<file path="config.mk">
export PLATFORM = ihp-sg13g2
export DESIGN_NAME = cdb_lane_scheduler_flat
export DESIGN_NICKNAME = d
export VERILOG_FILES = /design/src/rtl/cdb_lane_scheduler_pkg.sv /design/src/rtl/cdb_lane_scheduler_if.sv /design/src/rtl/cdb_lane_scheduler_rr_pick.sv /design/src/rtl/cdb_lane_scheduler.sv /design/src/flat_wrapper.sv
export SDC_FILE = /design/constraint.sdc
export NUM_CORES = 1
export LEC_CHECK = 0
export BUFFER_PORTS_ARGS = -buffer_cell sg13g2_buf_2
export CAP_MARGIN = 20
export CORE_ASPECT_RATIO = 1.25
export CORE_UTILIZATION = 50
export CTS_CLUSTER_DIAMETER = 120
export DETAILED_ROUTE_END_ITERATION = 7
export PLACE_DENSITY = 0.76
export SYNTH_ARGS = -nofsm -noshare
export SYNTH_HDL_FRONTEND = slang
export SYNTH_SLANG_ARGS = --single-unit
</file>
<file path="constraint.sdc">
create_clock -name clk -period 3.05 [get_ports clk]
set_input_delay 0.4575 -clock clk [delete_from_list [all_inputs] [get_ports clk]]
set_output_delay 0.4575 -clock clk [all_outputs]
set_load 0.05 [all_outputs]
</file>
<file path="src/rtl/cdb_lane_scheduler_pkg.sv">
// -----------------------------------------------------------------------------
// cdb_lane_scheduler_pkg
// Shared constants and types for the CDB lane scheduler slice.
//   CDB_LANES            number of common data bus lanes (fixed at two)
//   NUM_REQ_DEFAULT      default number of requesting combos
//   STARVE_LIMIT_DEFAULT default wait cycles before a requester is forced ahead
//   lane_idx_t           one-bit lane index
//   idx_bits()           owner/pointer width for a given requester count
// -----------------------------------------------------------------------------
package cdb_lane_scheduler_pkg;

  localparam int CDB_LANES            = 2;
  localparam int NUM_REQ_DEFAULT      = 4;
  localparam int STARVE_LIMIT_DEFAULT = 8;

  typedef logic lane_idx_t;

  // Width of a requester index; never zero so a single requester still has a bit.
  function automatic int idx_bits(input int n);
    return (n > 1) ? $clog2(n) : 1;
  endfunction

endpackage

</file>
<file path="src/rtl/cdb_lane_scheduler_if.sv">
// -----------------------------------------------------------------------------
// cdb_lane_scheduler_if
// Request/grant bundle between the combos and the CDB lane scheduler.
//   i_flush       pipeline flush, drops the grant being decided
//   i_req         per-requester "result ready" flags
//   i_lane_stall  per-lane back-pressure for the decision cycle
//   o_grant       per-requester one-cycle grant
//   o_bus_index   lane owned by each granted requester
//   o_lane_valid  per-lane broadcast valid
//   o_lane_owner  requester driving each lane
// modport master: the requesting side; modport slave: the scheduler.
// -----------------------------------------------------------------------------
interface cdb_lane_scheduler_if
  import cdb_lane_scheduler_pkg::*;
#(
  parameter int NUM_REQ  = NUM_REQ_DEFAULT,
  parameter int IDX_BITS = idx_bits(NUM_REQ)
);

  logic                                 i_flush;
  logic [NUM_REQ-1:0]                   i_req;
  logic [CDB_LANES-1:0]                 i_lane_stall;
  logic [NUM_REQ-1:0]                   o_grant;
  logic [NUM_REQ-1:0]                   o_bus_index;
  logic [CDB_LANES-1:0]                 o_lane_valid;
  logic [CDB_LANES-1:0][IDX_BITS-1:0]   o_lane_owner;

  modport master (
    output i_flush, i_req, i_lane_stall,
    input  o_grant, o_bus_index, o_lane_valid, o_lane_owner
  );

  modport slave (
    input  i_flush, i_req, i_lane_stall,
    output o_grant, o_bus_index, o_lane_valid, o_lane_owner
  );

endinterface

</file>
<file path="src/rtl/cdb_lane_scheduler_rr_pick.sv">
// -----------------------------------------------------------------------------
// cdb_lane_scheduler_rr_pick
// Masked find-first-set starting at a rotating pointer: returns the first set
// bit of mask visiting pointer, pointer+1, ... with wrap-around.
//   mask     candidate requesters
//   pointer  position searched first
//   found    at least one mask bit set
//   index    position of the first hit (zero when nothing found)
// -----------------------------------------------------------------------------
module cdb_lane_scheduler_rr_pick #(
  parameter int NUM_REQ  = 4,
  parameter int IDX_BITS = 2
) (
  input  logic [NUM_REQ-1:0]  mask,
  input  logic [IDX_BITS-1:0] pointer,
  output logic                found,
  output logic [IDX_BITS-1:0] index
);

  // Walk the rotation backwards so the hit nearest the pointer is written last.
  always_comb begin : search
    logic [IDX_BITS-1:0] pos;
    pos   = {IDX_BITS{1'b0}};
    found = 1'b0;
    index = {IDX_BITS{1'b0}};
    for (int k = NUM_REQ - 1; k >= 0; k--) begin
      pos = IDX_BITS'((int'(pointer) + k) % NUM_REQ);
      if (mask[pos]) begin
        found = 1'b1;
        index = pos;
      end else begin
        found = found;
      end
    end
  end

endmodule

</file>
<file path="src/rtl/cdb_lane_scheduler.sv">
// -----------------------------------------------------------------------------
// cdb_lane_scheduler
// Central scheduler for the two CDB lanes. Each cycle it picks up to two
// eligible requesters (starved ones first, then round-robin from the pointer),
// binds them to the free lanes and registers one-cycle grants.
//   clk    clock, all state on the rising edge
//   reset  synchronous, active-high
//   bus    cdb_lane_scheduler_if.slave (requests, stalls, flush, grants)
// -----------------------------------------------------------------------------
module cdb_lane_scheduler
  import cdb_lane_scheduler_pkg::*;
#(
  parameter int NUM_REQ      = NUM_REQ_DEFAULT,
  parameter int STARVE_LIMIT = STARVE_LIMIT_DEFAULT,
  parameter int IDX_BITS     = idx_bits(NUM_REQ)
) (
  input  logic                    clk,
  input  logic                    reset,
  cdb_lane_scheduler_if.slave     bus
);

  localparam int                  CNT_BITS = $clog2(STARVE_LIMIT + 1);
  localparam logic [CNT_BITS-1:0] CNT_MAX  = CNT_BITS'(STARVE_LIMIT);
  localparam logic [IDX_BITS-1:0] LAST_IDX = IDX_BITS'(NUM_REQ - 1);
  localparam logic [NUM_REQ-1:0]  ONE_BIT  = NUM_REQ'(1'b1);

  // Registered state
  logic [NUM_REQ-1:0]                 grant_r;
  logic [NUM_REQ-1:0]                 bus_index_r;
  logic [CDB_LANES-1:0]               lane_valid_r;
  logic [CDB_LANES-1:0][IDX_BITS-1:0] lane_owner_r;
  logic [IDX_BITS-1:0]                ptr_r;
  logic [NUM_REQ-1:0][CNT_BITS-1:0]   cnt_r;

  // Decision-cycle signals
  logic [NUM_REQ-1:0]                 elig_s;
  logic [NUM_REQ-1:0]                 starved_s;
  logic                               st1_found_s, nm1_found_s, st2_found_s, nm2_found_s;
  logic [IDX_BITS-1:0]                st1_idx_s, nm1_idx_s, st2_idx_s, nm2_idx_s;
  logic                               pick1_found_s, pick2_found_s;
  logic [IDX_BITS-1:0]                pick1_idx_s, pick2_idx_s, last_pick_s;
  logic [NUM_REQ-1:0]                 excl1_s;
  logic [CDB_LANES-1:0]               lane_avail_s;
  lane_idx_t                          first_lane_s;
  logic                               take1_s, take2_s;
  logic [NUM_REQ-1:0]                 next_grant_s;
  logic [NUM_REQ-1:0]                 next_bus_index_s;
  logic [CDB_LANES-1:0]               next_lane_valid_s;
  logic [CDB_LANES-1:0][IDX_BITS-1:0] next_lane_owner_s;
  logic [IDX_BITS-1:0]                next_ptr_s;
  logic [NUM_REQ-1:0][CNT_BITS-1:0]   next_cnt_s;

  // The current grantee is masked so a still-high request is not counted twice.
  assign elig_s = bus.i_req & ~grant_r;

  // Starved requesters are eligible ones whose wait counter has saturated.
  always_comb begin
    starved_s = {NUM_REQ{1'b0}};
    for (int i = 0; i < NUM_REQ; i++) begin
      starved_s[i] = elig_s[i] & (cnt_r[i] == CNT_MAX);
    end
  end

  cdb_lane_scheduler_rr_pick #(.NUM_REQ(NUM_REQ), .IDX_BITS(IDX_BITS)) u_pick_st1 (
    .mask(starved_s), .pointer(ptr_r), .found(st1_found_s), .index(st1_idx_s)
  );

  cdb_lane_scheduler_rr_pick #(.NUM_REQ(NUM_REQ), .IDX_BITS(IDX_BITS)) u_pick_nm1 (
    .mask(elig_s), .pointer(ptr_r), .found(nm1_found_s), .index(nm1_idx_s)
  );

  assign pick1_found_s = st1_found_s | nm1_found_s;
  assign pick1_idx_s   = st1_found_s ? st1_idx_s : nm1_idx_s;
  // Second search excludes the first pick so nobody receives both lanes.
  assign excl1_s       = pick1_found_s ? (ONE_BIT << pick1_idx_s) : {NUM_REQ{1'b0}};

  cdb_lane_scheduler_rr_pick #(.NUM_REQ(NUM_REQ), .IDX_BITS(IDX_BITS)) u_pick_st2 (
    .mask(starved_s & ~excl1_s), .pointer(ptr_r), .found(st2_found_s), .index(st2_idx_s)
  );

  cdb_lane_scheduler_rr_pick #(.NUM_REQ(NUM_REQ), .IDX_BITS(IDX_BITS)) u_pick_nm2 (
    .mask(elig_s & ~excl1_s), .pointer(ptr_r), .found(nm2_found_s), .index(nm2_idx_s)
  );

  assign pick2_found_s = st2_found_s | nm2_found_s;
  assign pick2_idx_s   = st2_found_s ? st2_idx_s : nm2_idx_s;

  // The first pick takes the lowest free lane; a second pick needs both lanes free.
  assign lane_avail_s = ~bus.i_lane_stall;
  assign first_lane_s = lane_avail_s[0] ? 1'b0 : 1'b1;
  assign take1_s      = pick1_found_s & (|lane_avail_s) & ~bus.i_flush;
  assign take2_s      = pick2_found_s & (&lane_avail_s) & ~bus.i_flush;

  // Build next grant/lane outputs; index and owner hold where nothing is granted.
  always_comb begin
    next_grant_s      = {NUM_REQ{1'b0}};
    next_lane_valid_s = {CDB_LANES{1'b0}};
    next_bus_index_s  = bus_index_r;
    next_lane_owner_s = lane_owner_r;
    if (take1_s) begin
      next_grant_s[pick1_idx_s]           = 1'b1;
      next_bus_index_s[pick1_idx_s]       = first_lane_s;
      next_lane_valid_s[first_lane_s]     = 1'b1;
      next_lane_owner_s[first_lane_s]     = pick1_idx_s;
    end else begin
      next_grant_s = {NUM_REQ{1'b0}};
    end
    if (take2_s) begin
      next_grant_s[pick2_idx_s]           = 1'b1;
      next_bus_index_s[pick2_idx_s]       = 1'b1;
      next_lane_valid_s[1'b1]             = 1'b1;
      next_lane_owner_s[1'b1]             = pick2_idx_s;
    end else begin
      next_lane_valid_s = next_lane_valid_s;
    end
  end

  // Pointer moves past the last granted requester; held when nothing is granted.
  always_comb begin
    last_pick_s = take2_s ? pick2_idx_s : pick1_idx_s;
    if (!take1_s) begin
      next_ptr_s = ptr_r;
    end else if (last_pick_s == LAST_IDX) begin
      next_ptr_s = {IDX_BITS{1'b0}};
    end else begin
      next_ptr_s = last_pick_s + IDX_BITS'(1);
    end
  end

  // Saturating wait counters: cleared on grant, idle request or flush.
  always_comb begin
    next_cnt_s = cnt_r;
    for (int i = 0; i < NUM_REQ; i++) begin
      if (bus.i_flush || !bus.i_req[i] || next_grant_s[i]) begin
        next_cnt_s[i] = {CNT_BITS{1'b0}};
      end else if (elig_s[i] && (cnt_r[i] != CNT_MAX)) begin
        next_cnt_s[i] = cnt_r[i] + CNT_BITS'(1);
      end else begin
        next_cnt_s[i] = cnt_r[i];
      end
    end
  end

  // State and output registers.
  always_ff @(posedge clk) begin
    if (reset) begin
      grant_r      <= {NUM_REQ{1'b0}};
      bus_index_r  <= {NUM_REQ{1'b0}};
      lane_valid_r <= {CDB_LANES{1'b0}};
      lane_owner_r <= {(CDB_LANES*IDX_BITS){1'b0}};
      ptr_r        <= {IDX_BITS{1'b0}};
      cnt_r        <= {(NUM_REQ*CNT_BITS){1'b0}};
    end else begin
      grant_r      <= next_grant_s;
      bus_index_r  <= next_bus_index_s;
      lane_valid_r <= next_lane_valid_s;
      lane_owner_r <= next_lane_owner_s;
      ptr_r        <= next_ptr_s;
      cnt_r        <= next_cnt_s;
    end
  end

  assign bus.o_grant      = grant_r;
  assign bus.o_bus_index  = bus_index_r;
  assign bus.o_lane_valid = lane_valid_r;
  assign bus.o_lane_owner = lane_owner_r;

endmodule

</file>
<file path="src/flat_wrapper.sv">
// flat-port wrapper written by rule: the top's interface ports become plain ports
module cdb_lane_scheduler_flat import cdb_lane_scheduler_pkg::*;
#(
  parameter int NUM_REQ      = NUM_REQ_DEFAULT,
  parameter int STARVE_LIMIT = STARVE_LIMIT_DEFAULT,
  parameter int IDX_BITS     = idx_bits(NUM_REQ)
)
  (clk, reset, bus_i_flush, bus_i_req, bus_i_lane_stall, bus_o_grant, bus_o_bus_index, bus_o_lane_valid, bus_o_lane_owner);
  cdb_lane_scheduler_if #(.NUM_REQ(NUM_REQ), .IDX_BITS(IDX_BITS)) bus_i ();
  input  logic clk;
  input  logic reset;
  input wire logic [$bits(bus_i.i_flush)-1:0] bus_i_flush;
  input wire logic [$bits(bus_i.i_req)-1:0] bus_i_req;
  input wire logic [$bits(bus_i.i_lane_stall)-1:0] bus_i_lane_stall;
  output wire logic [$bits(bus_i.o_grant)-1:0] bus_o_grant;
  output wire logic [$bits(bus_i.o_bus_index)-1:0] bus_o_bus_index;
  output wire logic [$bits(bus_i.o_lane_valid)-1:0] bus_o_lane_valid;
  output wire logic [$bits(bus_i.o_lane_owner)-1:0] bus_o_lane_owner;
  assign bus_i.i_flush = bus_i_flush;
  assign bus_i.i_req = bus_i_req;
  assign bus_i.i_lane_stall = bus_i_lane_stall;
  assign bus_o_grant = bus_i.o_grant;
  assign bus_o_bus_index = bus_i.o_bus_index;
  assign bus_o_lane_valid = bus_i.o_lane_valid;
  assign bus_o_lane_owner = bus_i.o_lane_owner;
  cdb_lane_scheduler #(.NUM_REQ(NUM_REQ), .STARVE_LIMIT(STARVE_LIMIT), .IDX_BITS(IDX_BITS)) u_core (.clk(clk), .reset(reset), .bus(bus_i));
endmodule
</file>
Word level (Yosys, flattened, before mapping). Index checks and enable logic that the tools add are counted.

Bits of input ports: 9. Flip-flop bits (word level): 32.

Reduce and logical (&&, ||, !) cells: 27. Magnitude comparators: 10. Add/subtract/negate cells: 8. Muxes and demuxes: 88. Bitwise operators: 20. Equality and inequality tests: 9. Shift-type cells: 1.

Operator list (number): 2-bit 2-to-1 mux (23); 1-bit 2-to-1 mux (37); 1-bit binary-select mux with 2-bit select (16); 4-bit 2-to-1 mux (6); 2-bit by 3-bit less-than comparator with 1-bit output, second input constant (6); 4-bit by 1-bit adder with 4-bit output, second input constant (4); 4-bit equality test, second input constant (4); 4-bit != test, second input constant (4); 4-bit AND (3); 2-bit OR reduction (6); 1-bit AND (8); 4-bit bitwise mux (2); 1-bit logical OR (8); 4-bit inverter (2); 4-bit bitwise OR (2); 1-bit logical AND (7); 2-bit by 1-bit adder with 2-bit output, second input constant (2); 2-bit adder, second input constant (2); 1-bit demux with 2-bit select (2); 2-bit by 1-bit greater-or-equal comparator with 1-bit output, second input constant (2); 1-bit logical NOT (4); 1-bit by 2-bit left shift with 4-bit output, first input constant (1); 2-bit demux with 1-bit select (1); 2-bit equality test, second input constant (1); 8 further kinds (10).

Depth between registers and ports, before layout. Gate-level depths: netlist of the first run.

Depth after elaboration: 29. Depth in mapped cells: 14.

Cells and area by module. From an unflattened synthesis of the first run, not the netlist that was laid out.

Cell total of the unflattened synthesis: 258. Area, all modules: 3777.5 µm².

By module, submodules not included: cdb_lane_scheduler (sequential area each 1567.6 µm², area each 3240.4 µm², times used 1, cells an instance 206); cdb_lane_scheduler_rr_pick (sequential area each 0.0 µm², area each 134.3 µm², times used 4, cells an instance 13).

Least setup slack after synthesis of the first run. Ideal clock, no wire load.

Kind: in2reg. From: input bus_i_req[0]. To: register u_core.cnt_r[4] (netlist bit). Data required time: 2919 ps. Stages on the path: 14. Buffers on the path: 2. Data arrival time: 2221 ps. Setup time: 131 ps. Path slack: 699 ps. Cell sequence: nor2b_2 > and4_1 > buf_8 > nand3b_1 > nand4_1 > a22oi_1 > buf_2 > a21oi_2 > nor2_2 > nand3_1 > a221oi_1 > or3_2 > nand2_2 > nor3_1.

Cells in the longest elaborated chain, start to end: 28. Elaborated cells on any way between the ends: 94. Classes of those cells: order compare (4); shift (1); mux (73); bitwise (12); reduce/logical (4).

RTL lines: start: declaration (line flat_wrapper.sv:13) `input wire logic [$bits(bus_i.i_req)-1:0] bus_i_req;`; 4-bit AND (*) (line cdb_lane_scheduler.sv:54) `assign elig_s = bus.i_req & ~grant_r;`; 1-bit AND (line cdb_lane_scheduler.sv:60) `starved_s[i] = elig_s[i] & (cnt_r[i] == CNT_MAX);`; 1-bit binary-select mux with 2-bit select (line cdb_lane_scheduler_rr_pick.sv:28) `if (mask[pos]) begin`; 1-bit 2-to-1 mux (implied by the code) (line cdb_lane_scheduler_rr_pick.sv:28); 2-bit 2-to-1 mux / 1-bit 2-to-1 mux (equally long branches) (4 in a row) (line cdb_lane_scheduler_rr_pick.sv:28); 2-bit 2-to-1 mux (line cdb_lane_scheduler.sv:73) `assign pick1_idx_s = st1_found_s ? st1_idx_s : nm1_idx_s;`; 1-bit by 2-bit left shift with 4-bit output (line cdb_lane_scheduler.sv:75) `assign excl1_s = pick1_found_s ? (ONE_BIT << pick1_idx_s) : {NUM_REQ{1'b0}};`; 4-bit 2-to-1 mux (line cdb_lane_scheduler.sv:75); [... 9 more ...]; 2-bit by 3-bit less-than comparator with 1-bit output (implied by the code) / 2-bit by 1-bit greater-or-equal comparator with 1-bit output (equally long branches) (line cdb_lane_scheduler.sv:109) `next_grant_s[pick2_idx_s] = 1'b1;`; 1-bit logical AND (implied by the code) (line cdb_lane_scheduler.sv:109); 1-bit 2-to-1 mux (implied by the code) (line cdb_lane_scheduler.sv:109); 1-bit demux with 2-bit select (line cdb_lane_scheduler.sv:109); 4-bit bitwise OR (no line); 4-bit 2-to-1 mux (*) (line cdb_lane_scheduler.sv:108) `if (take2_s) begin`; 1-bit logical OR (*) (line cdb_lane_scheduler.sv:134) `if (bus.i_flush || !bus.i_req[i] || next_grant_s[i]) begin`; 2-bit OR reduction (no line) (*); end signal: assignment (line cdb_lane_scheduler.sv:152) `cnt_r <= {(NUM_REQ*CNT_BITS){1'b0}};`; end signal: assignment (line cdb_lane_scheduler.sv:159) `cnt_r <= next_cnt_s;`; end: declaration (line cdb_lane_scheduler.sv:33) `logic [NUM_REQ-1:0][CNT_BITS-1:0] cnt_r;`.

Every way passes the cells marked *; elsewhere a longest branch is shown, timed or not. The select of a mux whose other input is x is not followed. A chain may end at the register's enable or synchronous reset.

Final worst setup path of the first run.
From: input bus_i_req[1]. To: register u_core.cnt_r[1] (netlist bit).

Same word-level chain as after synthesis.

==> parameters.txt, run 1 <==
Parameter                              Value

Status
  Result of the run    complete, no violations

Power
  Relative contribution of the clock network to total power    18.8%
  Net Sw Frac    27.7%
  Total power after layout    1.11 mW
  Internal power    0.802 mW
  Logic pwr share    26.5%
  Net switching power    0.308 mW
  Total power per unit cell area    221 nW/um^2
  P_leak    243 nW
  Share of total power in sequential cells    54.7%
  Worst vdd ir    0.00243 V

Die
  Core Footprint    8620 um^2
  Number of top-level pins    23
  Well-tap cell count    0
  Die area    17,000 um^2
  Std cell rows    27
  Horiz. Die Dim    120 um
  Initial core utilization    52.6%
  Overall die height    141 um

Global route
  Largest net degree at the start of global routing    9
  GRT Resource Usage Total    7.78%
  First-pass GRT wire length    14,800 um
  Vias in the first global route    2,485
  Total gr overflow    0
  Antenna violations before repair    0

Setup path
  Largest driver fanout on the critical path    8
  FF-to-FF setup slack    0.34 ns
  Type of origin of the critical path    input pin
  Data arrival time of the critical path    2.84 ns
  Required time at the endpoint of the critical path    3.14 ns
  Endpoint kind of the worst setup timing path    flip-flop
  Critical path class    in2reg

Cells and area
  Diodes inserted    0
  Area delta synth->final    10.8%
  Share of cells above drive strength 1    11.2%
  Layout Nets    405
  Top library cells by usage in the layout, fill and taps aside    42 x nor2_1, 32 x a21oi_1, 32 x dfrbpq_1, 32 x tiehi, 31 x nand2_1
  Leading cell type in the layout, fill and taps excluded    nor2_1

Clock network
  Buffer type at the clock tree root    buf_4
  Hold buffers post-CTS    0
  CTS tree    done
  Post-CTS sizing    0
  CTS sink count    32
  Post-CTS setup buffer count    0
  Number of levels in the clock H-tree    3
  Worst skew pair latency    0.22 ns
  Max Buffers Root-to-Sink    2
  Num CTS Buffers    9
  Clock input transition at the sequential cells of the worst setup and hold paths    0.04 ns

Routing
  Final wirelength    9360 um
  Via Count    2,630
  Wire length on Metal2    4570 um
  Metal3 routed WL    3710 um
  Average detailed-routed wire length per instance    23.7 um
  Detail-routed via count per cell    6.68
  Detailed router's first-iteration violation count    250
  Count of unresolved DRC violations after routing    0
  Number of nets with antenna violations after routing    0
  Sum of Metal4 wire segment lengths after detailed routing    1050 um
  Number of search-and-repair iterations in the first detailed-routing pass    4

Yosys
  Most frequently used flop master after synthesis    dfrbpq_1
  Number of distinct library cells after synthesis    38
  Cell count after synthesis    328
  Cell Area, Synth    4540 um^2
  Register bit count reported by yosys    32
  Warning count from the yosys run    1
  Avg Synthesized Cell Area    13.8 um^2
  Proportion of synthesized chip area in sequential cells    34.6%

STA
  Total negative setup slack    0 ns
  Period Utilization, post-route    89.8%
  Maximum operating frequency    0.365 GHz
  Final Critical Period    2.74 ns
  Final setup violation count    0
  Count of final max-slew check failures    0
  RSZ-0062 raised after global routing    no
  Clock Skews    0.00642 ns
  Max-fanout violation count    0
  Relative slew margins    86.1%
  Number of hold violations in the final report    0
  Transition time at the pin with the least slew margin    0.349 ns

Placed design
  Detailed placement HPWL    7340 um
  GPL Wtd Cong    0.566
  # port buffers    22

Min path
  Worst min path class    reg2reg

Flow run
  Max_cap viols    0
-- worst max-delay path, stage by stage --
cell and delay (ns):
buf_2 0.07, nor2b_2 0.20, and4_1 0.27, nor2_1 0.06
a221oi_1 0.20, a21o_1 0.20, buf_1 0.20, nor2_1 0.11
o21ai_1 0.14, a22oi_1 0.14, a221oi_1 0.29, nand3b_1 0.28
nand4_1 0.16, nor2_1 0.07
-- flip-flops by register name, indices dropped and copies added (netlist names) --
register	cells
u_core.cnt_r	16
u_core.bus.o_bus_index	4
u_core.bus.o_grant	4
u_core.bus.o_lane_owner	4
u_core.bus.o_lane_valid	2
u_core.ptr_r	2
-- final timing paths --
check,cells after the start,endpoint,startpoint
worst max-delay path,14,u_core.cnt_r[1],bus_i_req[1]
worst min-delay path,2,u_core.cnt_r[4],u_core.cnt_r[4]
worst max register to register,13,u_core.cnt_r[1],u_core.bus.o_grant[2]
worst min register to register,2,u_core.cnt_r[4],u_core.cnt_r[4]
-- power groups by stage --
stage / Sequential (mW) / Clock (mW) / Combinational, mW
6_report: 0.608 / 0.208 / 0.295
5_1_grt: 0.610 / 0.233 / 0.321
4_1_cts: 0.608 / 0.214 / 0.290
3_5_place_dp: 0.615 / 0 / 0.287
3_3_place_gp: 0.615 / 0 / 0.287
2_1_floorplan: 0.636 / 0 / 0.202
-- cell type report --
| class | instances | area, um^2 |
|---|---|---|
| multi-input cells | 274 | 2730 |
| clock buffers | 9 | 131 |
| repair buffers | 41 | 337 |
| inverters | 6 | 32.7 |
| flip-flops and latches | 32 | 1570 |
| fillers | 488 | 3600 |
| tie cells | 32 | 232 |
-- through the flow --
step	setup slack [ns]	util, %	hold WS, ns	area [um^2]	instances
final	0.310	58.3	0.328	5030	394
after global routing	0.150	58.3	0.345	5030	394
after CTS	0.365	58.3	0.323	5030	394
after detailed placement	0.143	56.8	0.311	4900	385
after global placement	0.169	56.8	0.313	4900	385
after floorplan	0.699	-	0.294	4760	359
-- synth_stat cells (6+ instances only) --
library cell	instances	area, um^2
a22oi_1	12	130
inv_1	6	32.7
nand4_1	10	109
nand2_1	31	225
nand2b_1	6	54.4
a21o_1	10	127
o21ai_1	29	263
nor2b_1	8	72.6
and4_1	10	145
and2_1	9	81.6
xnor2_1	7	102
a21oi_1	32	290
a221oi_1	9	131
nor3_1	11	99.8
nand3_1	12	109
dfrbpq_1	32	1570
nor2_1	42	305
-- cell families after synthesis --
kind of cell	share of synthesized area [%]
simple gates	33.2
compound gates	21.4
flops	34.6
buf+inv	5.20
xor+xnor	3.84
mux	1.60
other cells	0.160
-- per-layer routing --
layer	share of wire, %	GRT usage (%)	vias to the layer above
Metal4	11	0.801	7
Metal2	49	20.7	1168
Metal3	40	10.8	147
Metal5	0.36	0	-
Metal1	-	-	1308
(Power assumes the default switching activity.)
==> run 2, diff against run 1 <==
--- a/config.mk
+++ b/config.mk
@@ -6,4 +6,5 @@
 export NUM_CORES = 1
 export LEC_CHECK = 0
+export ABC_AREA = 1
 export BUFFER_PORTS_ARGS = -buffer_cell sg13g2_buf_2
 export CAP_MARGIN = 20
@@ -12,5 +13,5 @@
 export CTS_CLUSTER_DIAMETER = 120
 export DETAILED_ROUTE_END_ITERATION = 7
-export PLACE_DENSITY = 0.76
+export PLACE_DENSITY = 0.77
 export SYNTH_ARGS = -nofsm -noshare
 export SYNTH_HDL_FRONTEND = slang
==> constraint.sdc (replaced) <==
create_clock -name clk -period 3.05 [get_ports clk]
set_input_delay 0.1525 -clock clk [delete_from_list [all_inputs] [get_ports clk]]
set_output_delay 0.1525 -clock clk [all_outputs]
set_load 0.05 [all_outputs]
==> run 2 against run 1 <==
  * Global-route usage down 0.26 points
  * Final cell count up 6.9%
  * Sequential power increased by 4.4%
  * Setup slack improved by 0.10 ns
==> parameters.txt, run 2 <==
Parameter                              Value

Global route
  Total gr overflow    0
  GRT Resource Usage Total    7.52%
  Vias in the first global route    2,336
  Largest net degree at the start of global routing    9
  Antenna violations before repair    0
  First-pass GRT wire length    13,700 um

Clock network
  CTS sink count    32
  Number of levels in the clock H-tree    3
  CTS tree    done
  Buffer type at the clock tree root    buf_4
  Hold buffers post-CTS    0
  Clock input transition at the sequential cells of the worst setup and hold paths    0.05 ns
  Worst skew pair latency    0.23 ns
  Max Buffers Root-to-Sink    2
  Num CTS Buffers    9

Setup path
  Critical path class    reg2reg
  Largest driver fanout on the critical path    8
  Required time at the endpoint of the critical path    3.14 ns
  Type of origin of the critical path    flip-flop
  Worst stage delay on the critical path    0.26 ns
  Reg2Reg Capture Point    u_core.cnt_r[9]
  FF-to-FF Start    u_core.ptr_r[0]
  Number of buffer and inverter instances along the worst setup path    1
  Library cell contributing the largest single delay on the critical path    dfrbpq_1
  Most used cell, CP    nand2_1
  Endpoint kind of the worst setup timing path    flip-flop
  Reg2Reg Depth    21
  Data arrival time of the critical path    2.73 ns
  Ordered cell list for the critical path    buf_1 > nand3_1 > nand2_1 > nor2_1 > a21oi_1 > nand3_1 > nand2_1 > nand2_2 > nand2_2 > nand2_1 > nand2_2 > nand3_1 > nand2_1 > nand2_1 > nor2_1 > nand2_1 > and2_1 > nand2_1 > nand2b_1 > nand4_1 > nor2_1
  CP top delay family    simple AND/OR/NAND/NOR gates
  FF-to-FF setup slack    0.41 ns

Power
  Total power per unit cell area    287 nW/um^2
  Worst vdd ir    0.00242 V
  P_leak    212 nW

Yosys
  Leading cell type by number of instances after synthesis    nand2_1
  Compound-Gate Fraction of Synth Area    9.47%
  Main area contributors after synthesis    dfrbpq_1 37%, nand2_1 15%, nor2_1 10%
  Number of distinct library cells after synthesis    28
  Post-synthesis mux area share    0%
  Proportion of synthesized chip area in sequential cells    36.9%
  Cell Area, Synth    4250 um^2
  Most frequent cells after synthesis    89 x nand2_1, 60 x nor2_1, 41 x inv_1
  Avg Synthesized Cell Area    11.9 um^2
  Cell count after synthesis    358
  Combinational family with the most area after synthesis    simple AND/OR/NAND/NOR gates
  Warning count from the yosys run    1
  Most frequently used flop master after synthesis    dfrbpq_1
  Xor/xnor share of the synthesized area    4.44%
  Synthesized-area fraction occupied by and/or/nand/nor cells    42.4%
  Proportion of netlist area held by the largest area contributor    36.9%
  Dominant cell type by area after synthesis    dfrbpq_1
  Register bit count reported by yosys    32

Routing
  Number of nets with antenna violations after routing    0
  Detail-routed via count per cell    5.71
  Final wirelength    8440 um
  Average detailed-routed wire length per instance    20.0 um
  Number of search-and-repair iterations in the first detailed-routing pass    5
  Detailed router's first-iteration violation count    210
  Via Count    2,405
  Count of unresolved DRC violations after routing    0

Placed design
  GPL Wtd Cong    0.501
  # port buffers    22
  Placed insts    412
  Detailed placement HPWL    6900 um

Die
  Horiz. Die Dim    117 um
  Initial core utilization    52.7%
  Std cell rows    26
  Overall die height    138 um
  Core Footprint    8070 um^2
  Die area    16,200 um^2
  Number of top-level pins    23
  Well-tap cell count    0

STA
  Maximum operating frequency    0.379 GHz
  Total negative setup slack    0 ns
  Post-route worst hold slack    0.0882 ns
  Max-fanout violation count    0
  Count of final max-slew check failures    0
  RSZ-0062 raised after global routing    no
  Clock Skews    0.0107 ns
  Final setup violation count    0
  Final Critical Period    2.64 ns
  Relative slew margins    88.1%
  Transition time at the pin with the least slew margin    0.298 ns
  Number of hold violations in the final report    0
  Period Utilization, post-route    86.5%

Status
  Result of the run    complete, no violations

Cells and area
  Final Non-Filler Cells    421
  Layout Nets    432
  Multi-input logic area    2400 um^2
  Sequential cell area    1570 um^2
  Top library cells by usage in the layout, fill and taps aside    89 x nand2_1, 59 x nor2_1, 41 x inv_1, 32 x dfrbpq_1, 32 x tiehi
  Diodes inserted    0
  Share of cells above drive strength 1    12.6%
  Area delta synth->final    12.9%
  Top register by number of flip-flops    u_core.cnt_r
  Leading cell type in the layout, fill and taps excluded    nand2_1
  Flip-flop count of the largest register, all copies and words added    16
  Fill cell count    503

Min path
  Startpoint of the lowest-slack hold path    bus_i_lane_stall[0]
  Hold path cells    2
  Worst Hold End    u_core.bus.o_lane_valid[0]
  Worst min path class    in2reg

Flow run
  Max_cap viols    0
-- run 2: power breakdown --
group | switching, mW | internal [mW] | total, mW
clock network | 0.102 | 0.108 | 0.209
logic | 0.374 | 0.160 | 0.534
registers | 0.0157 | 0.619 | 0.635
total | 0.491 | 0.886 | 1.38
-- run 2: how the worst max path moves through the flow --
stage,cells after the start,start,slack (ns),endpoint
final,21,u_core.ptr_r[0],0.41,u_core.cnt_r[9]
after global placement,21,u_core.ptr_r[0],0.48,u_core.cnt_r[0]
after global routing,26,u_core.ptr_r[0],0.07,u_core.ptr_r[1]
after CTS,21,u_core.ptr_r[0],0.38,u_core.cnt_r[0]
after detailed placement,21,u_core.ptr_r[0],0.43,u_core.cnt_r[3]
after floorplan,23,u_core.ptr_r[1],0.90,u_core.cnt_r[0]
-- run 2: area by class of cell --
class                      instances  share of cell area [%]
clock buffer                       9                    2.72
timing repair buffer              26                    4.76
multi-input combinational        279                    50.0
inverter                          43                    5.03
sequential                        32                    32.7
tie                               32                    4.84
-- run 2: routing by layer --
metal	routed length (um)	track usage, %	vias to the layer above
Metal5	0	0	-
Metal1	-	-	1242
Metal2	4450	20.6	1051
Metal3	3210	10.3	110
Metal4	774	0.577	2
-- run 2: worst reg2reg max path: cells and delay by family (launching register included) --
kind            cells  stage delay (ns)
buf+inv             1             0.15
compound gates      1             0.07
simple gates       19             2.01
flops               1             0.26
-- run 2: cell families after synthesis --
group                  Yosys count
AO/OA/AOI/OAI                   43
other                            1
flip-flops                      32
XOR/XNOR                        13
AND/OR/NAND/NOR                223
buffers and inverters           46
-- run 2: stage by stage --
step	util (%)	cell area [um^2]	setup slack [ns]	power [mW]
2_1_floorplan	-	4480	0.899	1.04
3_3_place_gp	57.8	4660	0.484	1.16
3_5_place_dp	57.8	4660	0.432	1.16
4_1_cts	59.4	4800	0.383	1.38
5_1_grt	59.5	4800	0.0695	1.47
6_report	59.5	4800	0.413	1.38
-- run 2: repair_timing --
item / 4_1_cts / 5_1_grt
gates resized for setup: 0 / 1
setup buffers: 0 / 0
endpoints found under the setup margin: 0 / 1
==> run 3, diff against run 2 <==
- REMOVE_ABC_BUFFERS: unset -> 1
- clock period: 3.05 -> 2.8 ns (I/O delays scaled with it)
==> run 3 against run 2 <==
  * Sequential share of layout area down 0.27 points
  * Non-clock buffer count up 4
  * Count of clock-buffer cells in the layout unchanged
  * Fmax up 4.4%
  * Wire length down 5.7%
  * Design area up 0.95%
  * Register-to-register slack worse by 0.14 ns
  * Global-route usage down 0.42 points
  * Clock power up 5%
  * Largest cell class unchanged
  * Final cell count up 0.95%
  * Die area unchanged
==> parameters.txt, run 3 (same netlist as run 2, synthesis figures left out) <==
Parameter                              Value

STA
  Number of hold violations in the final report    0
  Fin worst setup slack    0.273 ns
  Final setup violation count    0
  Total negative setup slack    0 ns
  RSZ-0062 raised after global routing    no
  Maximum operating frequency    0.396 GHz
  Clock Skews    0.00416 ns
  Period Utilization, post-route    90.2%
  Transition time at the pin with the least slew margin    0.302 ns
  Relative slew margins    87.9%
  Count of final max-slew check failures    0
  Max-fanout violation count    0
  Final Critical Period    2.53 ns

Min path
  Worst Hold End    u_core.bus.o_lane_valid[0]
  Hold path cells    2
  Worst min path class    in2reg
  Startpoint of the lowest-slack hold path    bus_i_lane_stall[0]

Cells and area
  Leading cell type in the layout, fill and taps excluded    nand2_1
  Final Non-Filler Cells    425
  Share of cells above drive strength 1    13.4%
  Top library cells by usage in the layout, fill and taps aside    89 x nand2_1, 59 x nor2_1, 41 x inv_1, 32 x tiehi, 31 x dfrbpq_1
  Post-route cell area    4840 um^2
  Diodes inserted    0
  Top register by number of flip-flops    u_core.cnt_r
  Flip-flop count of the largest register, all copies and words added    16
  Layout Nets    436
  Area delta synth->final    14.0%

Setup path
  CP top delay family    simple AND/OR/NAND/NOR gates
  Library cell contributing the largest single delay on the critical path    dfrbpq_2
  Reg2Reg Capture Point    u_core.bus.o_grant[1]
  Ordered cell list for the critical path    buf_2 > nand3_1 > inv_1 > nand2b_1 > nand2_1 > nand2_1 > nand3_1 > nand2_1 > nand2_2 > nand3_1 > nand2_2 > nand3_1 > nand2b_1 > nand3_1 > nor2_1 > nand2_1 > nand2_1 > nand3_1 > nor2_2 > nor2_1 > nor2_1
  Largest driver fanout on the critical path    6
  FF-to-FF setup slack    0.27 ns
  Worst stage delay on the critical path    0.22 ns
  Type of origin of the critical path    flip-flop
  Endpoint kind of the worst setup timing path    flip-flop
  Number of buffer and inverter instances along the worst setup path    2
  FF-to-FF Start    u_core.ptr_r[0]
  Reg2Reg Depth    21
  Data arrival time of the critical path    2.63 ns
  Most used cell, CP    nand3_1
  Critical Path Start    u_core.ptr_r[0]
  Critical path class    reg2reg
  Required time at the endpoint of the critical path    2.90 ns

Routing
  Number of nets with antenna violations after routing    0
  Average detailed-routed wire length per instance    18.7 um
  Count of unresolved DRC violations after routing    0
  Metal3 routed WL    3050 um
  Wire length on Metal2    4460 um
  Final wirelength    7960 um
  Sum of Metal4 wire segment lengths after detailed routing    444 um
  Number of search-and-repair iterations in the first detailed-routing pass    4
  Detailed router's first-iteration violation count    146
  Detail-routed via count per cell    5.25
  Via Count    2,232

Power
  Worst vdd ir    0.00304 V
  Total power per unit cell area    309 nW/um^2
  P_leak    210 nW
  Total power after layout    1.50 mW

Clock network
  Num CTS Buffers    9
  Number of levels in the clock H-tree    3
  Worst skew pair latency    0.22 ns
  Buffer type at the clock tree root    buf_4
  Max Buffers Root-to-Sink    2
  CTS sink count    32
  CTS tree    done
  Clock input transition at the sequential cells of the worst setup and hold paths    0.04 ns

Die
  Initial core utilization    52.7%
  Well-tap cell count    0
  Overall die height    138 um
  Std cell rows    26
  Number of top-level pins    23
  Core Footprint    8070 um^2
  Horiz. Die Dim    117 um
  Die area    16,200 um^2

Placed design
  Placed insts    413
  Detailed placement HPWL    6480 um
  Post-Place Setup Slack    0.168 ns
  GPL Wtd Cong    0.491
  Placed standard-cell area    4670 um^2
  # port buffers    22

Global route
  Antenna violations before repair    0
  GRT Resource Usage Total    7.10%
  Largest net degree at the start of global routing    9
  First-pass GRT wire length    12,900 um
  Total gr overflow    0
  Vias in the first global route    2,218

Status
  Result of the run    complete, no violations

Flow run
  Max_cap viols    0
-- run 3: cell types whose count changed in the layout (fill, tap and decap cells not counted), sizes merged --
cell and delta:
buf +4
-- run 3: power by group --
part / internal [mW] / switching (mW) / total (mW)
Clock: 0.117 / 0.103 / 0.220
Sequential: 0.675 / 0.0171 / 0.692
Combinational: 0.181 / 0.404 / 0.586
-- run 3: metal layers --
layer | part of all wire [%] | vias up | GRT usage, %
Metal5 | 0 | - | 0
Metal4 | 5.6 | 0 | 0.375
Metal3 | 38 | 64 | 9.81
Metal2 | 56 | 919 | 19.5
Metal1 | - | 1249 | -
-- run 3: worst max path at each step --
| stage | to | depth (start not counted) |
|---|---|---|
| 4_1_cts | u_core.cnt_r[13] | 25 |
| 6_report | u_core.bus.o_grant[1] | 21 |
| 2_1_floorplan | u_core.cnt_r[0] | 22 |
| 3_5_place_dp | u_core.cnt_r[13] | 25 |
| 3_3_place_gp | u_core.cnt_r[13] | 25 |
| 5_1_grt | u_core.cnt_r[13] | 23 |
-- run 3: cell type report --
class	count	area (um^2)
Fill cell	507	3220
Multi-Input combinational cell	279	2400
Sequential cell	32	1570
Timing Repair Buffer	30	267
Inverter	43	241
Tie cell	32	232
Clock buffer	9	131
-- run 3: per-stage QoR --
| step | hold WS (ns) | utilization, % |
|---|---|---|
| finish | 0.0610 | 60.1 |
| detailed placement | 0.286 | 57.9 |
| global placement | 0.287 | 57.9 |
| floorplan | 0.193 | - |
| CTS | 0.0414 | 59.5 |
| global route | 0.0277 | 60.1 |
-- run 3: timing repair --
item | CTS | global route
hold buffers | 0 | 0
setup endpoints to repair | 0 | 23
gates resized for setup | 0 | 4
setup buffers | 0 | 3
